==> src/rtl/seg7_scan_monitor.sv <==
// seg7_scan_monitor: reads back a multiplexed 4-digit active-low seven-segment
// scan (seg/an). It waits for each digit to settle, decodes it to a hex nibble
// and assembles complete frames into value/blank/valid.
// Optional build macro SEG7_MON_MINUS_EN: decodes the g-only pattern as a
// minus sign and adds the per-digit neg output.
`timescale 1ns/1ps

module seg7_scan_monitor #(
  parameter int unsigned STABLE_CYCLES = 4,
  parameter int unsigned TIMEOUT       = 65535
) (
  input  logic        mclk,
  input  logic        rst,
  input  logic [6:0]  seg,
  input  logic [3:0]  an,
  output logic [15:0] value,
  output logic [3:0]  blank,
  output logic        valid,
  output logic        frame_done,
  output logic        bad_seg
`ifdef SEG7_MON_MINUS_EN
  ,
  output logic [3:0]  neg
`endif
);

  localparam int unsigned SEG_W  = 7;
  localparam int unsigned AN_W   = 4;
  localparam int unsigned NIB_W  = 4;
  localparam int unsigned IDX_W  = 2;
  localparam int unsigned CNT_W  = 8;
  localparam int unsigned IDLE_W = 16;
  localparam int unsigned VAL_W  = AN_W * NIB_W;

  localparam logic [CNT_W-1:0]  STABLE_MAX  = CNT_W'(STABLE_CYCLES);
  localparam logic [CNT_W-1:0]  STABLE_LAST = CNT_W'(STABLE_CYCLES - 1);
  localparam logic [IDLE_W-1:0] IDLE_MAX    = IDLE_W'(TIMEOUT);

  typedef enum logic {SETTLE, HELD} state_t;

  logic [SEG_W-1:0]  seg_q;
  logic [AN_W-1:0]   an_q;
  logic              change_c;
  logic [CNT_W-1:0]  cnt_q;
  logic              settle_hit_c;
  state_t            state_q, state_d;
  logic              capture_c;
  logic [NIB_W-1:0]  nib_c;
  logic              blank_c;
  logic              bad_c;
  logic [IDX_W-1:0]  idx_c;
  logic              onehot_c;
  logic [VAL_W-1:0]  shadow_q;
  logic [AN_W-1:0]   sblank_q;
  logic [AN_W-1:0]   seen_q;
  logic              frame_bad_q;
  logic [IDLE_W-1:0] idle_q;
  logic              complete_c;
  logic              fire_c;
`ifdef SEG7_MON_MINUS_EN
  logic              minus_c;
  logic [AN_W-1:0]   sneg_q;
`endif

  // Input sync stage: one register on the scan inputs.
  always_ff @(posedge mclk) begin
    if (rst) begin
      seg_q <= '1;
      an_q  <= '1;
    end else begin
      seg_q <= seg;
      an_q  <= an;
    end
  end

  // The registered scan copy changes on this edge.
  assign change_c     = ({an, seg} != {an_q, seg_q});
  // Stability count reaches its target on this edge.
  assign settle_hit_c = !change_c && (cnt_q == STABLE_LAST);

  // Stability counter: clears on change, saturates at STABLE_CYCLES.
  always_ff @(posedge mclk) begin
    if (rst) begin
      cnt_q <= '0;
    end else if (change_c) begin
      cnt_q <= '0;
    end else if (cnt_q != STABLE_MAX) begin
      cnt_q <= cnt_q + CNT_W'(1);
    end
  end

  // FSM state register.
  always_ff @(posedge mclk) begin
    if (rst) state_q <= SETTLE;
    else     state_q <= state_d;
  end

  // FSM next state: any scan change restarts settling; a capture parks in HELD.
  always_comb begin
    state_d = state_q;
    if (change_c)       state_d = SETTLE;
    else if (capture_c) state_d = HELD;
  end

  // FSM output: one capture per dwell, only for a single active anode.
  always_comb begin
    capture_c = 1'b0;
    if ((state_q == SETTLE) && settle_hit_c && onehot_c) capture_c = 1'b1;
  end

  // Anode decode: digit index and single-active-anode flag.
  always_comb begin
    idx_c    = '0;
    onehot_c = 1'b0;
    case (an_q)
      4'b1110: begin idx_c = 2'd0; onehot_c = 1'b1; end
      4'b1101: begin idx_c = 2'd1; onehot_c = 1'b1; end
      4'b1011: begin idx_c = 2'd2; onehot_c = 1'b1; end
      4'b0111: begin idx_c = 2'd3; onehot_c = 1'b1; end
      default: begin idx_c = 2'd0; onehot_c = 1'b0; end
    endcase
  end

  // Segment decode (active-low, g..a) back to a nibble.
  always_comb begin
    nib_c   = '0;
    blank_c = 1'b0;
    bad_c   = 1'b0;
`ifdef SEG7_MON_MINUS_EN
    minus_c = 1'b0;
`endif
    case (seg_q)
      7'b1000000: nib_c = 4'h0;
      7'b1111001: nib_c = 4'h1;
      7'b0100100: nib_c = 4'h2;
      7'b0110000: nib_c = 4'h3;
      7'b0011001: nib_c = 4'h4;
      7'b0010010: nib_c = 4'h5;
      7'b0000010: nib_c = 4'h6;
      7'b1111000: nib_c = 4'h7;
      7'b0000000: nib_c = 4'h8;
      7'b0010000: nib_c = 4'h9;
      7'b0001000: nib_c = 4'hA;
      7'b0000011: nib_c = 4'hB;
      7'b1000110: nib_c = 4'hC;
      7'b0100001: nib_c = 4'hD;
      7'b0000110: nib_c = 4'hE;
      7'b0001110: nib_c = 4'hF;
      7'b1111111: blank_c = 1'b1;
`ifdef SEG7_MON_MINUS_EN
      7'b0111111: minus_c = 1'b1;
`endif
      default:    bad_c = 1'b1;
    endcase
  end

  assign complete_c = (seen_q == '1);
  // Idle counter hits TIMEOUT on this edge (a capture pre-empts it).
  assign fire_c     = !capture_c && (idle_q != IDLE_MAX) &&
                      ((idle_q + IDLE_W'(1)) == IDLE_MAX);

  // Frame assembly, publication and staleness timeout.
  always_ff @(posedge mclk) begin
    if (rst) begin
      value       <= '0;
      blank       <= '0;
      valid       <= 1'b0;
      frame_done  <= 1'b0;
      bad_seg     <= 1'b0;
      shadow_q    <= '0;
      sblank_q    <= '0;
      seen_q      <= '0;
      frame_bad_q <= 1'b0;
      idle_q      <= '0;
`ifdef SEG7_MON_MINUS_EN
      neg         <= '0;
      sneg_q      <= '0;
`endif
    end else begin
      frame_done <= 1'b0;
      bad_seg    <= 1'b0;
      if (capture_c)             idle_q <= '0;
      else if (idle_q != IDLE_MAX) idle_q <= idle_q + IDLE_W'(1);
      if (complete_c) begin
        value       <= shadow_q;
        blank       <= sblank_q;
        valid       <= !frame_bad_q;
        frame_done  <= 1'b1;
        shadow_q    <= '0;
        sblank_q    <= '0;
        seen_q      <= '0;
        frame_bad_q <= 1'b0;
`ifdef SEG7_MON_MINUS_EN
        neg         <= sneg_q;
        sneg_q      <= '0;
`endif
        if (fire_c) idle_q <= '0;
      end else if (fire_c) begin
        valid       <= 1'b0;
        seen_q      <= '0;
        frame_bad_q <= 1'b0;
      end
      if (capture_c) begin
        shadow_q[{idx_c, 2'b00} +: NIB_W] <= nib_c;
        sblank_q[idx_c] <= blank_c;
        seen_q[idx_c]   <= 1'b1;
`ifdef SEG7_MON_MINUS_EN
        sneg_q[idx_c]   <= minus_c;
`endif
        if (bad_c) begin
          frame_bad_q <= 1'b1;
          bad_seg     <= 1'b1;
        end
      end
    end
  end

endmodule

==> config.mk <==
export PLATFORM = ihp-sg13g2
export DESIGN_NAME = seg7_scan_monitor
export DESIGN_NICKNAME = d
export VERILOG_FILES = /design/src/rtl/seg7_scan_monitor.sv
export SDC_FILE = /design/constraint.sdc
export NUM_CORES = 1
export LEC_CHECK = 0
export ABC_AREA = 1
export CORE_UTILIZATION = 24
export DETAILED_ROUTE_END_ITERATION = 10
export DONT_BUFFER_PORTS = 1
export GPL_ROUTABILITY_DRIVEN = 0
export GPL_TIMING_DRIVEN = 0
export HOLD_SLACK_MARGIN = 0.1
export PLACE_DENSITY = 0.48
export REMOVE_ABC_BUFFERS = 1
export SLEW_MARGIN = 20
export SYNTH_ARGS = -nofsm -noshare
export SYNTH_HDL_FRONTEND = slang
export SYNTH_SLANG_ARGS = --single-unit
==> constraint.sdc <==
create_clock -name mclk -period 4.3 [get_ports mclk]
set_clock_uncertainty 0.2 [all_clocks]
set_input_delay 0.43 -clock mclk [delete_from_list [all_inputs] [get_ports mclk]]
set_output_delay 0.43 -clock mclk [all_outputs]
set_load 0.03 [all_outputs]
==> Implementation_results.wiki, run 1 <==
{| class="wikitable"
! Metric !! Value
|-
| Capturing element of the worst setup path || idle_q[11]
|-
| Die span in x || between 200 and 250 um
|-
| Clock network latency to the later pin of the worst-skew pair || ~0.30 ns
|-
| Taps Inserted || 0
|-
| Router iterations before antenna repair || 4
|-
| Final period util || about half
|-
| Floorplan die height || approximately 210 um
|-
| Total Routing Usage GR || 4.21%
|-
| Hold/Removal Path Class || register to register
|-
| CP Capture Type || register
|-
| Area overhead of the layout relative to synthesis || 21.3%
|-
| Power spent charging and discharging nets || between 200 and 300 uW
|-
| Final number of setup-violating endpoints || 0
|-
| Number of design rule violations left after detail routing || 0
|-
| Highest clock rate || 473 MHz
|-
| Detailed-route via count || between 3,000 and 4,000
|-
| Net count of the finished layout || 630
|-
| Minimum period implied by the final worst setup slack || about 2.1 ns
|-
| Wire length of the first global-routing pass || ~22,000 um
|-
| Average instance area after synthesis || 15.4 um2
|-
| Vias in the first global route || approximately 3,500
|-
| Port Buf Inserts || 0
|-
| Required time worst endpoint || between 4 and 5 ns
|-
| Overflow left after global routing || 0
|-
| Clock share of power || between 40% and 50%
|-
| Antenna diodes || 0
|-
| Internal Power || around 1600 uW
|-
| Flops & latches, synth || 84
|-
| Number of buffers created by CTS || 17
|-
| Max-cap check violation count || 0
|-
| Clock net sink count || 84
|-
| Area of the die || about 46,000 um2
|-
| Startpoint type of the worst setup path || primary input
|-
| Detailed-route vias per instance || around 5.2
|-
| TritonCTS clock tree || built
|-
| Critical-path maximum fanout || 8
|-
| Number of max-fanout violations in the final report || 1
|-
| Sw Share || 15.1%
|-
| Portion of total power attributed to sequential cells || between 50% and 60%
|-
| DR WL/cell || 21.7 um
|-
| Cell taking the most area after synthesis || sg13g2_dfrbpq_1
|-
| Final number of max-transition violations || 0
|-
| Register area share after synthesis || between 50 and 60%
|-
| Dominant cells by area after synthesis || sg13g2_dfrbpq_1, sg13g2_a21oi_1, sg13g2_nor2_1, sg13g2_inv_1, sg13g2_nand2_1
|-
| Power density over the cells || 208 nW/um2
|-
| Aggregate negative setup slack || 0 ns
|-
| Post-route ant nets || 0
|-
| Total I/O pin count || 36
|-
| Final HPWL from detailed placement || a little over 10,000 um
|-
| Critical setup path kind || primary input to register
|-
| Iteration-0 DRC count of the detailed router || approximately 160
|-
| Leading cell types in the layout, fill and taps excluded || sg13g2_dfrbpq_1, sg13g2_tiehi, sg13g2_inv_1
|-
| Number of warnings reported in the yosys synthesis log || 1
|-
| Slew margin rel. || between 70% and 80%
|-
| Transition at the pin with the smallest max-transition slack || 0.574 ns
|-
| Depth of the most critical reg-to-reg path || 11
|-
| Number of distinct library cells after synthesis || 29
|-
| Clock tree root buffer cell || sg13g2_buf_8
|-
| Hold Fails Final Rpt || 0
|-
| Clock transition at the register clock pins on the worst setup and hold paths after CTS || 0.03 ns
|-
| Area inside the core boundary || 31,000 um2
|-
| Fraction of power consumed by combinational cells || 2.8%
|-
| Overall routed net length || roughly 14,000 um
|-
| Area share of the leading cell type in the synthesized netlist || 53.7%
|-
| Buffers from clock root to sink, at most || 2
|-
| Maximum number of pins on one net before global-route repair || 25
|-
| Worst r2r src || state_q
|-
| Leakage power summed over all cells || between 1 and 1.5 uW
|-
| Worst setup path startpoint || seg[0]
|-
| Outcome || finished with violations
|-
| Endpoint of the worst-slack reg-to-reg timing path || idle_q[11]
|-
| Maximum VDD drop || between 3000 and 4000 uV
|-
| Level count of the clock H-tree || 4
|-
| Placement Rows || 46
|-
| Unrepaired setup endpoints after global routing || false
|-
| Violations in the final reports || fanout limit
|-
| Worst hold slack after final layout || a little over 0.1 ns
|-
| Number of antenna violations at the first check in global routing || 0
|-
| Cell count after synthesis || ~500
|-
| Slack of the worst reg-to-reg path || around 2.2 ns
|-
| Starting density of the core || 24.8%
|-
| Ratio of cells with drive above 1 in the final layout || between 6 and 7%
|-
| Data arrival time at the worst-slack endpoint || between 2 and 2.5 ns
|-
| Netlist area before placement || 7670 um2
|}
==> layer usage <==
layer   vias up  track usage, %  routed length, um
Metal2     1378            10.3               7470
Metal1     1844               -                  -
Metal4        0          0.0580                212
Metal3       43            6.85               5920
Metal5        -               0                  0
==> synth_stat cells, drive strengths merged <==
| library cell | n |
|---|---|
| a21oi | 61 |
| a22oi | 1 |
| and2 | 1 |
| and3 | 2 |
| buf | 22 |
| dfrbpq | 84 |
| inv | 63 |
| nand2 | 50 |
| nand2b | 19 |
| nand3 | 33 |
| nand3b | 3 |
| nand4 | 10 |
| nor2 | 67 |
| nor2b | 10 |
| nor3 | 28 |
| nor4 | 1 |
| o21ai | 22 |
| or2 | 1 |
| tiehi | 1 |
| xnor2 | 16 |
| xor2 | 3 |
==> critical path, stage by stage <==
cell                  delay, ns
sg13g2_dlygate4sd3_1       0.35
sg13g2_inv_1               0.04
sg13g2_nand2_1             0.03
sg13g2_nand3_1             0.10
sg13g2_nor2_1              0.09
sg13g2_nor2b_1             0.17
sg13g2_nand2_2             0.15
sg13g2_nand2_1             0.07
sg13g2_nand2b_1            0.08
sg13g2_buf_1               0.19
sg13g2_buf_1               0.28
sg13g2_nor3_1              0.09
==> registers in the layout, summed over array words and instances, names as in the netlist <==
name and flops:
cnt_q 8, shadow_q 16, value 16, sblank_q 4
valid 1, frame_done 1, frame_bad_q 1, bad_seg 1
state_q 1, an_q 4, idle_q 16, seg_q 7
seen_q 4, blank 4
==> how the worst min path moves through the flow <==
stage | start | end | slack (ns) | cells past startpoint
6_report | frame_bad_q | frame_bad_q | 0.10 | 2
3_5_place_dp | cnt_q[0] | cnt_q[0] | 0.06 | 1
4_1_cts | frame_bad_q | frame_bad_q | 0.10 | 2
2_1_floorplan | cnt_q[0] | cnt_q[0] | 0.05 | 1
5_1_grt | seen_q[0] | seen_q[0] | 0.13 | 2
3_3_place_gp | cnt_q[0] | cnt_q[0] | 0.06 | 1
==> per-stage QoR <==
stage | cell area (um2) | power, uW | setup WS, ns | std cells | utilization, %
2_1_floorplan | 8080 | 1110 | 1.46 | 559 | -
3_3_place_gp | 8080 | 1110 | 0.352 | 559 | 26.1
3_5_place_dp | 8220 | 1120 | 2.17 | 579 | 26.5
4_1_cts | 9260 | 1960 | 2.13 | 622 | 29.9
5_1_grt | 9300 | 2000 | 1.98 | 627 | 30.0
6_report | 9300 | 1940 | 2.19 | 627 | 30.0
==> power by group through the flow <==
stage | clock [uW] | combinational [uW] | sequential, uW
after floorplan | 0 | 35.1 | 1070
after global placement | 0 | 41.8 | 1070
after detailed placement | 0 | 43.8 | 1070
after CTS | 846 | 52.3 | 1060
after global routing | 878 | 62.0 | 1060
final | 820 | 53.8 | 1060
==> repair_timing <==
| item | 4_1_cts | 5_1_grt |
|---|---|---|
| gates resized for setup | 0 | 0 |
| endpoints found under the hold margin | 37 | 0 |
| hold buffers | 14 | 0 |
| setup buffers | 0 | 0 |
==> kinds of logic (layout without fill, tap and decap cells) <==
| logic type | count (synthesis) | count (layout) | share of synthesized area [%] |
|---|---|---|---|
| buf+inv | 85 | 131 | 7.00 |
| simple gates | 225 | 225 | 25.0 |
| flops | 84 | 84 | 53.7 |
| compound gates | 84 | 84 | 10.7 |
| other cells | 1 | 84 | 0.0947 |
| xor+xnor | 19 | 19 | 3.60 |
==> final cells by class <==
cell class / instances / area, um2
Fill cell: 2109 / 21700
Sequential cell: 84 / 4120
Multi-Input combinational cell: 328 / 3010
Clock buffer: 17 / 749
Tie cell: 84 / 610
Timing Repair Buffer: 39 / 410
Inverter: 63 / 343
Clock inverter: 12 / 65.3
Power figures use the tool's default switching activity.
==> run 2, diff against run 1 <==
--- a/config.mk
+++ b/config.mk
@@ -12,7 +12,7 @@
 export GPL_ROUTABILITY_DRIVEN = 0
 export GPL_TIMING_DRIVEN = 0
 export HOLD_SLACK_MARGIN = 0.1
-export PLACE_DENSITY = 0.48
+export PLACE_DENSITY = 0.49
 export REMOVE_ABC_BUFFERS = 1
 export SLEW_MARGIN = 20
 export SYNTH_ARGS = -nofsm -noshare
==> constraint.sdc (replaced) <==
create_clock -name mclk -period 1.81 [get_ports mclk]
set_clock_uncertainty 0.2 [all_clocks]
set_input_delay 0.181 -clock mclk [delete_from_list [all_inputs] [get_ports mclk]]
set_output_delay 0.181 -clock mclk [all_outputs]
set_load 0.03 [all_outputs]
==> run 2 against run 1 <==
  * The run still ends with fanout limit unresolved
  * Highest routed layer unchanged
  * Critical path depth fell by 3
  * Via count rose by 2.4%
  * Largest power group unchanged
  * Sequential share of layout area fell by 0.82 points
  * First-iteration DRC count fell by 18%
  * Count of clock-buffer cells in the layout did not move
==> Implementation_results.wiki, run 2 (same netlist as run 1, synthesis figures left out) <==
{| class="wikitable"
! Metric !! Value
|-
| Outcome || finished with violations
|-
| Violations in the final reports || fanout limit
|-
| Wire length of the first global-routing pass || about 21,000 um
|-
| Buffers from clock root to sink, at most || 2
|-
| Fraction of power consumed by combinational cells || under 10%
|-
| Critical-path maximum fanout || 8
|-
| Clock tree root buffer cell || sg13g2_buf_8
|-
| Detailed-route vias per instance || 5.21
|-
| Critical setup path kind || primary input to register
|-
| Startpoint type of the worst setup path || primary input
|-
| Max-cap check violation count || 0
|-
| Power density over the cells || 487 nW/um2
|-
| Leading cell types in the layout, fill and taps excluded || sg13g2_tiehi, sg13g2_dfrbpq_1, sg13g2_inv_1
|-
| Area inside the core boundary || 31,000 um2
|-
| Total Routing Usage GR || under 10%
|-
| Data arrival time at the worst-slack endpoint || ~1.7 ns
|-
| Largest registers ranked by flip-flop count || idle_q: 16 flops, shadow_q: 16 flops, value: 16 flops
|-
| Worst hold slack after final layout || 0.0975 ns
|-
| CP Capture Type || register
|-
| Required time worst endpoint || around 1.8 ns
|-
| Internal Power || 3910 uW
|-
| Final number of max-transition violations || 0
|-
| Number of design rule violations left after detail routing || 0
|-
| Clock share of power || roughly 42%
|-
| Post-route ant nets || 0
|-
| Power consumption || 4610 uW
|-
| Placement Rows || between 40 and 50
|-
| Net count of the finished layout || ~650
|-
| Ratio of cells with drive above 1 in the final layout || roughly 7.3%
|-
| Final period util || between 90 and 100%
|-
| Starting density of the core || approximately 25%
|-
| Vias in the first global route || ~3,500
|-
| FILL cells || approximately 2,100
|-
| Area overhead of the layout relative to synthesis || 23.6%
|-
| Detailed-route via count || 3,342
|-
| Power spent charging and discharging nets || between 600 and 700 uW
|-
| DR WL/cell || 20.6 um
|-
| TritonCTS clock tree || built
|-
| Iteration-0 DRC count of the detailed router || approximately 140
|-
| Port Buf Inserts || 0
|-
| Cell chain of the critical path || inv_1 -> dlygate4sd3_1 -> buf_1 -> buf_1 -> buf_1 -> nand2_1 -> nand2b_2 -> buf_8 -> nor3_1
|-
| Clock net sink count || 84
|-
| Critical path's slowest cell || sg13g2_dlygate4sd3_1
|-
| Antenna diodes || 0
|-
| Number of antenna violations at the first check in global routing || 0
|-
| Floorplan die height || approximately 210 um
|-
| Largest incremental delay on the critical path || 0.35 ns
|-
| Maximum VDD drop || around 9200 uV
|-
| Overall routed net length || 13,200 um
|-
| Clock network latency to the later pin of the worst-skew pair || about 0.30 ns
|-
| Sw Share || between 15 and 20%
|-
| Area of the die || between 40,000 and 50,000 um2
|-
| Final HPWL from detailed placement || around 10,000 um
|-
| Hold/Removal Path Class || register to register
|-
| Total I/O pin count || 36
|-
| Level count of the clock H-tree || 4
|-
| Clock transition at the register clock pins on the worst setup and hold paths after CTS || about 0.030 ns
|-
| Slew margin rel. || roughly four fifths
|-
| Maximum number of pins on one net before global-route repair || 24
|-
| Leading cell type in the layout, fill and taps excluded || sg13g2_tiehi
|-
| Die span in x || ~210 um
|-
| Taps Inserted || 0
|-
| Final number of setup-violating endpoints || 0
|-
| Number of max-fanout violations in the final report || 1
|-
| Portion of total power attributed to sequential cells || a little over half
|-
| Highest clock rate || around 600 MHz
|-
| Router iterations before antenna repair || 4
|-
| Leakage power summed over all cells || 1.38 uW
|-
| Cell repeated most along the worst path || sg13g2_buf_1
|-
| Overflow left after global routing || 0
|-
| Number of buffers created by CTS || 17
|-
| Minimum period implied by the final worst setup slack || 1.68 ns
|-
| Transition at the pin with the smallest max-transition slack || between 0.5 and 0.6 ns
|-
| Hold Fails Final Rpt || 0
|}
==> run 2: cell count changes in the layout (fill, tap and decap cells not counted), moves of 2 or more <==
cell / change
sg13g2_buf_1: +9
sg13g2_buf_2: +2
sg13g2_buf_8: +2
sg13g2_dlygate4sd3_1: +2
==> run 2: timing repair <==
action                                  CTS  global route
hold buffers                             16             0
endpoints found under the setup margin    9            26
pin swaps                                 1             7
resized for setup                         4             7
setup buffers                             1            13
endpoints found under the hold margin    45             0
==> run 2: cell type report <==
type	count	area, um2	share of cell area (%)
sequential	84	4120	43.4
inverter	63	345	3.64
multi-input combinational	328	3020	31.9
tie	84	610	6.43
clock inverter	12	65.3	0.689
clock buffer	17	749	7.90
timing repair buffer	54	573	6.05
==> run 2: routing by layer <==
metal	vias to the layer above	GRT usage [%]	wire, um
Metal5	-	0	0
Metal4	0	0	95
Metal3	29	6.75	5700
Metal2	1434	9.73	7400
Metal1	1879	-	-
==> run 2: path summary, 6_finish.rpt <==
check          start          to  slack (ns)  depth (start not counted)
min reg2reg  state_q     state_q         0.1                          2
min          state_q     state_q         0.1                          2
max reg2reg  an_q[1]  idle_q[11]        0.18                         10
max              rst  idle_q[11]        0.13                          9
==> run 2: stage by stage <==
step / TNS [ns] / instance area [um2] / worst slack, ns / std cells / utilization [%]
finish: 0 / 9480 / 0.130 / 642 / 30.6
global route: -0.0436 / 9480 / -0.0185 / 642 / 30.6
detailed placement: -0.964 / 8230 / -0.135 / 580 / 26.6
global placement: -109.82 / 8080 / -2.05 / 559 / 26.1
floorplan: -50.13 / 8080 / -1.03 / 559 / -
CTS: -0.0101 / 9320 / -0.0101 / 625 / 30.1
==> run 2: power by group through the flow <==
stage          sequential, uW  combinational (uW)  clock [uW]
3_3_place_gp             2550                98.5           0
5_1_grt                  2530                 153        2070
6_report                 2530                 136        1950
4_1_cts                  2530                 130        2000
3_5_place_dp             2550                 103           0
2_1_floorplan            2550                83.3           0
==> run 2: critical path: cells and delay by family <==
| kind | cells | cell delay, ns |
|---|---|---|
| buf+inv | 6 | 1.02 |
| simple gates | 3 | 0.44 |
==> run 3, diff against run 2 <==
--- a/config.mk
+++ b/config.mk
@@ -14,6 +14,7 @@
 export HOLD_SLACK_MARGIN = 0.1
 export PLACE_DENSITY = 0.49
 export REMOVE_ABC_BUFFERS = 1
+export SETUP_SLACK_MARGIN = 0.15
 export SLEW_MARGIN = 20
 export SYNTH_ARGS = -nofsm -noshare
 export SYNTH_HDL_FRONTEND = slang
==> run 3 against run 2 <==
  * The flow still finishes with violations (fanout limit)
  * Global-route usage is essentially flat
  * Combinational power about the same
  * Sequential power is essentially flat
  * Critical path depth grew 1
  * Flip-flop and latch count is the same
  * Register-to-register slack improved by 0.10 ns
  * Worst setup slack improved by 0.14 ns
  * Fmax is 8.9% higher
  * Utilization rose by 0.41 points
  * Total power is essentially flat
  * Routed wire length down 0.39%
  * Largest power group unchanged
==> Implementation_results.wiki, run 3 (same netlist as run 1, synthesis figures left out) <==
{| class="wikitable"
! Metric !! Value
|-
| Outcome || finished with violations
|-
| Violations in the final reports || fanout limit
|-
| Level count of the clock H-tree || 4
|-
| Number of antenna violations at the first check in global routing || 0
|-
| Router iterations before antenna repair || 4
|-
| Endpoint of the worst-slack reg-to-reg timing path || idle_q[11]
|-
| Area of the die || about 46,000 um2
|-
| Number of buffers created by CTS || 17
|-
| Required time worst endpoint || about 1.8 ns
|-
| Vias in the first global route || 3,513
|-
| Starting density of the core || between 20% and 30%
|-
| Placement Rows || 46
|-
| TritonCTS clock tree || built
|-
| Clock network latency to the later pin of the worst-skew pair || 0.30 ns
|-
| Detailed-route vias per instance || just over 5
|-
| Ratio of cells with drive above 1 in the final layout || about a tenth
|-
| Critical-path maximum fanout || 5
|-
| Maximum VDD drop || roughly 9400 uV
|-
| Iteration-0 DRC count of the detailed router || between 90 and 100
|-
| Area inside the core boundary || around 31,000 um2
|-
| Leakage power summed over all cells || between 1 and 1.5 uW
|-
| Area overhead of the layout relative to synthesis || 25.3%
|-
| Worst Hold Depth || 5
|-
| Total Routing Usage GR || roughly 4%
|-
| Overflow left after global routing || 0
|-
| Max-cap check violation count || 0
|-
| Hold Path Sink || value[14]
|-
| Area occupied by registers || just over 4000 um2
|-
| Final HPWL from detailed placement || 10,000 um
|-
| Antenna diodes || 0
|-
| Buffers from clock root to sink, at most || 2
|-
| Leading cell types in the layout, fill and taps excluded || sg13g2_tiehi, sg13g2_dfrbpq_1, sg13g2_inv_1
|-
| Number of max-fanout violations in the final report || 2
|-
| Worst hold slack after final layout || 0.0842 ns
|-
| Hold path startpoint || rst
|-
| Minimum period implied by the final worst setup slack || 1.54 ns
|-
| Highest clock rate || around 650 MHz
|-
| Taps Inserted || 0
|-
| Fraction of power consumed by combinational cells || under 10%
|-
| Hold/Removal Path Class || primary input to register
|-
| Clock net sink count || 84
|-
| Worst r2r src || an_q[1]
|-
| Power consumption || approximately 4600 uW
|-
| Largest registers ranked by flip-flop count || idle_q: 16 flops, shadow_q: 16 flops, value: 16 flops
|-
| Layout Cells excl Fill || about 650
|-
| Clock transition at the register clock pins on the worst setup and hold paths after CTS || 0.03 ns
|-
| Final number of setup-violating endpoints || 0
|-
| Post-route ant nets || 0
|-
| Placed cell count || just under 600
|-
| Internal Power || roughly 3900 uW
|-
| Leading cell type in the layout, fill and taps excluded || sg13g2_tiehi
|-
| Power spent charging and discharging nets || 701 uW
|-
| Critical setup path kind || primary input to register
|-
| Number of design rule violations left after detail routing || 0
|-
| Startpoint type of the worst setup path || primary input
|-
| Port Buf Inserts || 0
|-
| Portion of total power attributed to sequential cells || 54.8%
|-
| Unrepaired setup endpoints after global routing || true
|-
| Depth of the most critical reg-to-reg path || 11
|-
| DR WL/cell || 20.3 um
|-
| Net count of the finished layout || about 650
|-
| Transition at the pin with the smallest max-transition slack || around 0.44 ns
|-
| Total I/O pin count || 36
|-
| Setup WS post-layout || around 0.27 ns
|-
| Slew margin rel. || 82.5%
|-
| Clock tree root buffer cell || sg13g2_buf_8
|-
| Detailed-route via count || roughly 3,300
|-
| Floorplan die height || roughly 210 um
|-
| Area occupied by multi-input gates || between 3000 and 4000 um2
|-
| Final number of max-transition violations || 0
|-
| Overall routed net length || roughly 13,000 um
|-
| Wire length of the first global-routing pass || between 20,000 and 25,000 um
|-
| Power density over the cells || between 400 and 500 nW/um2
|-
| Final period util || 85.2%
|-
| Sw Share || 15.2%
|-
| CP Capture Type || register
|-
| FILL cells || about 2,100
|-
| Die span in x || between 200 and 250 um
|-
| Hold Fails Final Rpt || 0
|-
| Clock share of power || approximately 42%
|-
| Slack of the worst reg-to-reg path || roughly 0.28 ns
|-
| Data arrival time at the worst-slack endpoint || around 1.5 ns
|-
| Maximum number of pins on one net before global-route repair || 26
|-
| Setup slack after placement || -0.135 ns
|}
-- run 3: changes by cell type in the layout (fill, tap and decap cells not counted), moves of 3 or more --
| cell | previous run | this run |
|---|---|---|
| sg13g2_dfrbpq_1 | 83 | 79 |
| sg13g2_nand2_1 | 45 | 42 |
| sg13g2_nor2_1 | 63 | 59 |
| sg13g2_dfrbpq_2 | 1 | 5 |
| sg13g2_buf_2 | 2 | 5 |
| sg13g2_nor2_2 | 4 | 8 |
| sg13g2_nand2_2 | 5 | 8 |
-- run 3: worst max-delay path by stage --
stage,startpoint,slack [ns],endpoint
6_report,seg[1],0.27,shadow_q[5]
5_1_grt,idle_q[3],0.1,idle_q[6]
4_1_cts,idle_q[0],0.15,idle_q[11]
3_5_place_dp,seg_q[0],-0.14,idle_q[11]
3_3_place_gp,seen_q[3],-2.05,idle_q[13]
2_1_floorplan,seen_q[3],-1.03,idle_q[11]
-- run 3: repair_timing --
action,in CTS,in global routing
setup buffers,4,20
endpoints found under the hold margin,45,23
gates resized for setup,7,25
hold buffers,14,1
setup endpoints to repair,22,46
pin swaps,4,10
-- run 3: per-stage QoR --
step	TNS, ns	instance area, um2	util, %
floorplan	-50.13	8080	-
global placement	-109.82	8080	26.1
detailed placement	-0.964	8230	26.6
CTS	0	9330	30.1
global route	0	9610	31.0
finish	0	9610	31.0
-- run 3: metal layers --
metal	part of all wire [%]	up-vias	global-route usage [%]	wire length, um
Metal5	0	-	0	0
Metal1	-	1894	-	-
Metal3	43	34	6.75	5710
Metal2	55	1421	9.69	7290
Metal4	1.1	0	0	147
-- run 3: final cells by class --
type / count / share of cell area (%)
clock buffers: 17 / 7.80
clock inverters: 12 / 0.680
inverters: 63 / 3.64
multi-input cells: 328 / 31.9
flip-flops and latches: 84 / 42.9
tie cells: 84 / 6.35
repair buffers: 60 / 6.72
-- run 3: critical path: stages --
cell,delay [ns]
sg13g2_dlygate4sd3_1,0.36
sg13g2_xnor2_1,0.09
sg13g2_nand3_1,0.10
sg13g2_nor2_1,0.10
sg13g2_nor2b_2,0.15
sg13g2_nand2_2,0.13
sg13g2_buf_1,0.10
sg13g2_nor2b_1,0.12
sg13g2_nand2_1,0.09
sg13g2_a21oi_1,0.08
-- run 3: power by group through the flow --
| stage | sequential [uW] | clock (uW) | combinational, uW |
|---|---|---|---|
| final | 2530 | 1950 | 138 |
| after global routing | 2530 | 2070 | 156 |
| after CTS | 2530 | 2000 | 124 |
| after detailed placement | 2550 | 0 | 103 |
| after global placement | 2550 | 0 | 98.5 |
| after floorplan | 2550 | 0 | 83.3 |
